==> config.mk <==
export PLATFORM = ihp-sg13g2
export DESIGN_NAME = pe_bfly_pipe
export DESIGN_NICKNAME = d
export VERILOG_FILES = /design/src/rtl/pe_bfly_pipe.sv
export SDC_FILE = /design/constraint.sdc
export NUM_CORES = 2
export LEC_CHECK = 0
export BUFFER_PORTS_ARGS = -buffer_cell sg13g2_buf_4
export CORE_MARGIN = 18
export CORE_UTILIZATION = 34
export DETAILED_ROUTE_END_ITERATION = 12
export PLACE_DENSITY = 0.44
export SLEW_MARGIN = 5
export SYNTH_ARGS = -nofsm -noshare
export SYNTH_HDL_FRONTEND = slang
export SYNTH_SLANG_ARGS = --single-unit
==> constraint.sdc <==
create_clock -name clk -period 20.6 [get_ports clk]
set_input_delay 4.12 -clock clk [delete_from_list [all_inputs] [get_ports clk]]
set_output_delay 4.12 -clock clk [all_outputs]
set_load 0.005 [all_outputs]
==> src/rtl/pe_bfly_pipe.sv <==
// ML-KEM butterfly processing element: CT / GS / MUL / ADDSUB per beat, NUM_LANES lanes,
// fixed latency MUL_STAGES+2 with a stall-all valid/ready pipeline and a sideband tag.
module pe_bfly_pipe #(
  parameter int COEFF_W    = 12,
  parameter int Q          = 3329,
  parameter int NUM_LANES  = 2,
  parameter int MUL_STAGES = 2,
  parameter int TAG_W      = 8
) (
  input  logic                           clk,
  input  logic                           rst,
  input  logic                           in_valid_i,
  output logic                           in_ready_o,
  input  logic [1:0]                     mode_i,
  input  logic [NUM_LANES*COEFF_W-1:0]   a_i,
  input  logic [NUM_LANES*COEFF_W-1:0]   b_i,
  input  logic [NUM_LANES*COEFF_W-1:0]   w_i,
  input  logic [TAG_W-1:0]               tag_i,
  output logic                           out_valid_o,
  input  logic                           out_ready_i,
  output logic [NUM_LANES*COEFF_W-1:0]   u_o,
  output logic [NUM_LANES*COEFF_W-1:0]   v_o,
  output logic [TAG_W-1:0]               tag_o
);

  localparam int PW  = 2 * COEFF_W;
  localparam int W1  = COEFF_W + 1;
  localparam int LST = MUL_STAGES - 1;
  localparam logic [W1-1:0] Q_E = W1'(Q);
  localparam logic [PW-1:0] Q_P = PW'(Q);

  localparam logic [1:0] MODE_CT     = 2'd0;
  localparam logic [1:0] MODE_GS     = 2'd1;
  localparam logic [1:0] MODE_ADDSUB = 2'd3;

  function automatic logic [COEFF_W-1:0] add_mod(input logic [COEFF_W-1:0] x, input logic [COEFF_W-1:0] y);
    logic [W1-1:0] s;
    s = {1'b0, x} + {1'b0, y};
    if (s >= Q_E) s = s - Q_E;
    return COEFF_W'(s);
  endfunction

  function automatic logic [COEFF_W-1:0] sub_mod(input logic [COEFF_W-1:0] x, input logic [COEFF_W-1:0] y);
    logic [W1-1:0] s;
    s = {1'b0, x} + Q_E - {1'b0, y};
    if (s >= Q_E) s = s - Q_E;
    return COEFF_W'(s);
  endfunction

  // Halving mod an odd Q: odd sums get Q added first so the shift is exact.
  function automatic logic [COEFF_W-1:0] half_mod(input logic [COEFF_W-1:0] s);
    logic [W1-1:0] t;
    t = s[0] ? ({1'b0, s} + Q_E) : {1'b0, s};
    return COEFF_W'(t >> 1);
  endfunction

  logic advance;
  assign advance    = out_ready_i || !out_valid_o;
  assign in_ready_o = advance;

  logic [COEFF_W-1:0] in_a [NUM_LANES];
  logic [COEFF_W-1:0] in_b [NUM_LANES];
  logic [COEFF_W-1:0] in_w [NUM_LANES];
  logic [COEFF_W-1:0] s0_x_n [NUM_LANES];
  logic [COEFF_W-1:0] s0_w_n [NUM_LANES];
  logic [COEFF_W-1:0] s0_p_n [NUM_LANES];

  logic               s0_valid;
  logic [1:0]         s0_mode;
  logic [TAG_W-1:0]   s0_tag;
  logic [COEFF_W-1:0] s0_x [NUM_LANES];
  logic [COEFF_W-1:0] s0_w [NUM_LANES];
  logic [COEFF_W-1:0] s0_p [NUM_LANES];

  logic               m_valid [MUL_STAGES];
  logic [1:0]         m_mode  [MUL_STAGES];
  logic [TAG_W-1:0]   m_tag   [MUL_STAGES];
  logic [COEFF_W-1:0] m_p     [MUL_STAGES][NUM_LANES];
  logic [PW-1:0]      m_prod  [MUL_STAGES][NUM_LANES];

  logic [COEFF_W-1:0]           red [NUM_LANES];
  logic [COEFF_W-1:0]           t_l [NUM_LANES];
  logic [NUM_LANES*COEFF_W-1:0] u_n;
  logic [NUM_LANES*COEFF_W-1:0] v_n;

  // ADDSUB reuses the multiplier with w=1 so its difference rides the product path.
  always_comb begin
    for (int k = 0; k < NUM_LANES; k++) begin
      in_a[k]   = a_i[k*COEFF_W +: COEFF_W];
      in_b[k]   = b_i[k*COEFF_W +: COEFF_W];
      in_w[k]   = w_i[k*COEFF_W +: COEFF_W];
      s0_x_n[k] = in_b[k];
      s0_w_n[k] = in_w[k];
      s0_p_n[k] = in_a[k];
      case (mode_i)
        MODE_GS: begin
          s0_x_n[k] = sub_mod(in_a[k], in_b[k]);
          s0_p_n[k] = half_mod(add_mod(in_a[k], in_b[k]));
        end
        MODE_ADDSUB: begin
          s0_x_n[k] = sub_mod(in_a[k], in_b[k]);
          s0_w_n[k] = COEFF_W'(1);
          s0_p_n[k] = add_mod(in_a[k], in_b[k]);
        end
        default: ;
      endcase
    end
  end

  always_comb begin
    for (int k = 0; k < NUM_LANES; k++) red[k] = COEFF_W'(m_prod[0][k] % Q_P);
  end

  // With one multiply stage the reduction sits in front of the output stage instead.
  always_comb begin
    u_n = '0;
    v_n = '0;
    for (int k = 0; k < NUM_LANES; k++) begin
      t_l[k] = (MUL_STAGES == 1) ? red[k] : COEFF_W'(m_prod[LST][k]);
      u_n[k*COEFF_W +: COEFF_W] = m_p[LST][k];
      v_n[k*COEFF_W +: COEFF_W] = t_l[k];
      if (m_mode[LST] == MODE_CT) begin
        u_n[k*COEFF_W +: COEFF_W] = add_mod(m_p[LST][k], t_l[k]);
        v_n[k*COEFF_W +: COEFF_W] = sub_mod(m_p[LST][k], t_l[k]);
      end
    end
  end

  always_ff @(posedge clk or negedge rst) begin
    if (!rst) begin
      s0_valid    <= 1'b0;
      s0_mode     <= '0;
      s0_tag      <= '0;
      out_valid_o <= 1'b0;
      u_o         <= '0;
      v_o         <= '0;
      tag_o       <= '0;
      for (int k = 0; k < NUM_LANES; k++) begin
        s0_x[k] <= '0;
        s0_w[k] <= '0;
        s0_p[k] <= '0;
      end
      for (int i = 0; i < MUL_STAGES; i++) begin
        m_valid[i] <= 1'b0;
        m_mode[i]  <= '0;
        m_tag[i]   <= '0;
        for (int k = 0; k < NUM_LANES; k++) begin
          m_p[i][k]    <= '0;
          m_prod[i][k] <= '0;
        end
      end
    end else if (advance) begin
      s0_valid   <= in_valid_i;
      s0_mode    <= mode_i;
      s0_tag     <= tag_i;
      m_valid[0] <= s0_valid;
      m_mode[0]  <= s0_mode;
      m_tag[0]   <= s0_tag;
      for (int k = 0; k < NUM_LANES; k++) begin
        s0_x[k]      <= s0_x_n[k];
        s0_w[k]      <= s0_w_n[k];
        s0_p[k]      <= s0_p_n[k];
        m_p[0][k]    <= s0_p[k];
        m_prod[0][k] <= PW'(s0_x[k]) * PW'(s0_w[k]);
      end
      for (int i = 1; i < MUL_STAGES; i++) begin
        m_valid[i] <= m_valid[i-1];
        m_mode[i]  <= m_mode[i-1];
        m_tag[i]   <= m_tag[i-1];
        for (int k = 0; k < NUM_LANES; k++) begin
          m_p[i][k]    <= m_p[i-1][k];
          m_prod[i][k] <= (i == 1) ? PW'(red[k]) : m_prod[i-1][k];
        end
      end
      out_valid_o <= m_valid[LST];
      tag_o       <= m_tag[LST];
      u_o         <= u_n;
      v_o         <= v_n;
    end
  end

endmodule

After elaboration in Yosys (flattened, before gate mapping)
Cells that the tools add are included.
- $mul: 2
- mux-type cells: 22
- reductions and logical operators: 4
- divide/modulo/power cells: 2
- equal/unequal tests: 2
- $add $sub $neg: 22
- $lt $le $gt $ge: 8
- operators by type and width (kind ; number):
    12-bit 2-to-1 mux ; 18
    13-bit by 12-bit greater-or-equal comparator with 1-bit output (second input constant) ; 8
    12-bit subtractor (second input constant) ; 8
    12-bit by 12-bit adder with 13-bit output (second input constant) ; 6
    12-bit by 12-bit adder with 13-bit output ; 4
    13-bit by 12-bit subtractor with 13-bit output ; 4
    24-bit by 12-bit remainder unit with 24-bit output (second input constant) ; 2
    12-bit by 12-bit multiplier with 24-bit output ; 2
    12-bit case mux with 2 select lines ; 2
    13-bit 2-to-1 mux ; 2
    2-bit by 1-bit equality test with 1-bit output (second input constant) ; 1
    2-bit equality test (second input constant) ; 1
    2-bit logical NOT ; 1
    2-bit OR reduction ; 1
    1-bit logical NOT ; 1
    1-bit logical OR ; 1
- register bits: 282
- word-level logic and storage cells: 89

Depth between registers and ports, before layout
- depth after elaboration: 7
- depth in mapped cells: 76

Worst setup path before layout
No wires, ideal clock.
- path type: input to output
- start point: in out_ready_i
- end point: out in_ready_o
- required time: 16.480 ns
- path buffers: 4
- stages on the path: 6
- setup slack: 11.827 ns
- arrival: 4.653 ns
- cells stage by stage: nor2b_1 buf_1 inv_1 buf_1 buf_4 buf_1
- word-level cells in the longest chain between the ends: 1
- RTL lines (item ; RTL line ; text):
    start: declaration ; 20 ; input logic out_ready_i,
    1-bit logical OR ; 58 ; assign advance = out_ready_i || !out_valid_o;
    end: declaration ; 13 ; output logic in_ready_o,
Every way passes these cells.

Final worst setup path
- start point: reg m_prod[69] (netlist name)
- end point: reg m_prod[4] (netlist name)
- word-level cells in the longest chain between the ends: 1
- RTL lines (item ; RTL line ; text):
    start: declaration ; 79 ; logic [PW-1:0] m_prod [MUL_STAGES][NUM_LANES];
    start signal: indexed assignment ; 164 ; m_prod[0][k] <= PW'(s0_x[k]) * PW'(s0_w[k]);
    start signal: indexed assignment ; 172 ; m_prod[i][k] <= (i == 1) ? PW'(red[k]) : m_prod[i-1][k];
    24-bit by 12-bit remainder unit with 24-bit output ; 111 ; for (int k = 0; k < NUM_LANES; k++) red[k] = COEFF_W'(m_prod[0][k] % Q_P);
Every way passes these cells.
A chain may end at the register's enable or synchronous reset.

==> impl_metrics.py <==
metrics = {
    "finish": {
        "fillers": 15557,
        "fin_area_sq_um": 77100,
        "final_nets": 6542,
        "syn2layout_area_growth_pct": -0.718,
        "antenna_cells": 0,
        "drive_gt1_frac": 0.0367,
    },
    "sta": {
        "drv_fanout": 0,
        "fin_ws_ns": 8.83,
        "setup-violations-final": 0,
        "fmax_ghz": 0.0849,
        "timing.final.hold_violations": 0,
        "hold_slack_ns": 0.279,
        "slew-limit-headroom": 0.713,
        "period_share": 0.571,
        "tightest_slew_ns": 0.719,
        "clock_skew_ns": 0.0147,
        "tns_ns": 0,
        "rsz0062_at_grt": "false",
        "timing.final.max_slew_violations": 0,
        "period_needed_ns": 11.77,
    },
    "place": {
        "place_area_sq_um": 74800,
        "gp_congestion": 0.496,
        "post-place-ws_ns": 8.95,
        "io_buffer_count": 143,
        "dpl.hpwl_microns": 146000,
    },
    "clocking": {
        "cts_buffer_depth": 3,
        "insertion_delay_ns": 0.30,
        "cts_tree": "built",
        "hold_buffers": 0,
        "ctsResizeCount": 0,
        "cts_setup_buffers": 0,
        "clock-root-buffer": "buf_16",
        "clk_pin_slew_ns": 0.03,
        "cts_sinks": 282,
        "htree_levels": 3,
        "cts_buffers": 45,
    },
    "floorplanning": {
        "dieArea_sq_um": 264000,
        "initial_core_util": 0.342,
        "die_h_microns": 514,
        "row_count": 126,
        "die_x_microns": 514,
        "core_area_sq_um": 227000,
        "pin_count": 144,
        "tap_cells": 0,
    },
    "worst_setup_path": {
        "critPathKind": "reg2reg",
        "arrival_ns": 11.94,
        "cpMostUsedCell": "a221oi_1",
        "worst_ep_required_time_ns": 20.76,
        "crit_fanout": 8,
        "worstSetupStartpointType": "flip-flop",
        "cp_slowest_stage_delay_ns": 0.51,
        "slowest_stage": "nor4_1",
        "cp-end-kind": "flip-flop",
    },
    "grt": {
        "antenna_found_initial": 0,
        "grt_use_total": 0.0836,
        "grt_first_pass_wirelength_microns": 274000,
        "grt_max_degree": 9,
        "grt-ovfl-total": 0,
        "grt_pass1_vias": 42134,
    },
    "yosys": {
        "ys_seq_elements": 282,
        "syn_nets": 6852,
        "syn_area_sq_um": 77600,
        "synth_top_area_cell": "dfrbpq_1",
        "synth_cells": 6766,
        "seq_area_frac_synth": 0.178,
        "synth.distinct_cells": 38,
        "syn_area_per_cell_sq_um": 11.5,
        "synth_warnings": 1,
        "synthTopCellsByArea": "dfrbpq_1, xnor2_1, nand2_1, o21ai_1, nor2_1",
        "synth_top_area_share": 0.178,
    },
    "detailed_routing": {
        "ant_nets": 0,
        "vias": 41814,
        "wl_metal2_microns": 89400,
        "via_per_inst": 6.47,
        "wl_per_cell_microns": 27.2,
        "drc": 0,
        "dr_wl_metal3_microns": 82700,
        "dr.pass1.iters": 5,
        "wl_metal4_microns": 3360,
        "routed_wl_microns": 175000,
        "drtIter0Drc": 1940,
    },
    "flow_run": {
        "cap_violations": 0,
    },
    "outcome": {
        "status": "completed",
    },
    "min_path": {
        "min_path_type": "reg2reg",
    },
}
## layout make-up
class,instances,area [sq um],area share
timing repair buffer,494,4620,0.0600
inverter,232,1260,0.0164
multi-input combinational,5401,55100,0.715
clock buffer,49,2220,0.0288
sequential,282,13800,0.179
clock inverter,2,18.1,0.000235
## cells in the final DEF (no fill, tap or decap), types with 143 or more instances in the layout
cell,Yosys,layout
or2_1,156,156
xor2_1,200,200
dfrbpq_1,282,282
xnor2_1,607,607
nor3_1,150,150
a21oi_1,490,490
nand2b_1,162,162
mux2_1,172,172
buf_4,94,143
a21o_1,158,158
and2_1,227,227
inv_1,232,232
buf_1,591,351
nor2_1,618,618
nand2_1,873,873
nand3_1,163,163
o21ai_1,660,660
## through the flow
stage	utilization	cells
2_1_floorplan	-	6766
3_3_place_gp	0.329	6409
3_5_place_dp	0.329	6409
4_1_cts	0.339	6460
5_1_grt	0.339	6460
6_report	0.339	6460
## cells in the mapped netlist
master and count:
buf_4 94, nor4_2 8, xor2_1 200, xnor2_1 607, or2_1 156, buf_1 591, nand3b_1 39, nand2b_1 162
dfrbpq_1 282, a21oi_2 10, buf_2 148, a221oi_1 133, nor4_1 52, nor3_2 10, and3_2 2, and2_2 1
and4_1 42, nand3_1 163, a22oi_1 135, and3_1 45, nor2b_1 132, nand2_1 873, nand4_1 72, nand2_2 5
buf_8 18, a21oi_1 490, or4_1 29, nor2_2 3, or2_2 1, mux2_1 172, nor3_1 150, inv_1 232
or3_2 3, a21o_1 158, and2_1 227, o21ai_1 660, or3_1 43, nor2_1 618
## kinds of logic after synthesis
kind of cell              count (synthesis)  share of synthesized area
DFF                                     282                      0.178
xor gates and xnor gates                807                      0.151
AOI/OAI and AO/OA                      1586                      0.206
and+or+nand+nor                        2836                      0.313
muxes                                   172                     0.0402
buffers and inverters                  1083                      0.112
## sequential cells by signal, indices dropped and copies added, names as in the netlist, 16 cells and up
| name | count |
|---|---|
| s0_p | 24 |
| s0_w | 24 |
| s0_x | 24 |
| u_o | 24 |
| m_prod | 72 |
| m_tag | 16 |
| m_p | 48 |
| v_o | 24 |
## critical path, delay by kind of cell (launching register included)
kind,cells,cell delay [ns]
DFF,1,0.23
and+or+nand+nor,21,4.85
buffers and inverters,5,0.92
muxes,1,0.27
AOI/OAI and AO/OA,21,5.41
## routing by layer
metal,part of all wire,GRT usage,vias to the layer above
Metal4,0.019,0.000595,8
Metal3,0.47,0.145,608
Metal5,0.00011,0,-
Metal1,-,-,22031
Metal2,0.51,0.193,19167
## path summary, 6_finish.rpt
check                                        from                 endpoint  slack (ns)  cells after the start
setup reg to reg           m_prod[69]$_DFFE_PN0P_    m_prod[4]$_DFFE_PN0P_        8.83                     48
hold reg to reg            m_valid[0]$_DFFE_PN0P_  out_valid_o$_DFFE_PN0P_        0.28                      1
max in group asynchronous                     rst      m_p[31]$_DFFE_PN0P_       14.79                      7
setup / recovery           m_prod[69]$_DFFE_PN0P_    m_prod[4]$_DFFE_PN0P_        8.83                     48
hold / removal             m_valid[0]$_DFFE_PN0P_  out_valid_o$_DFFE_PN0P_        0.28                      1
min in group asynchronous                     rst     s0_w[11]$_DFFE_PN0P_        4.06                      1
Power is left out: the tool's default activity adds up to more than one toggle a clock period on the data nets, which glitch-free logic cannot reach.
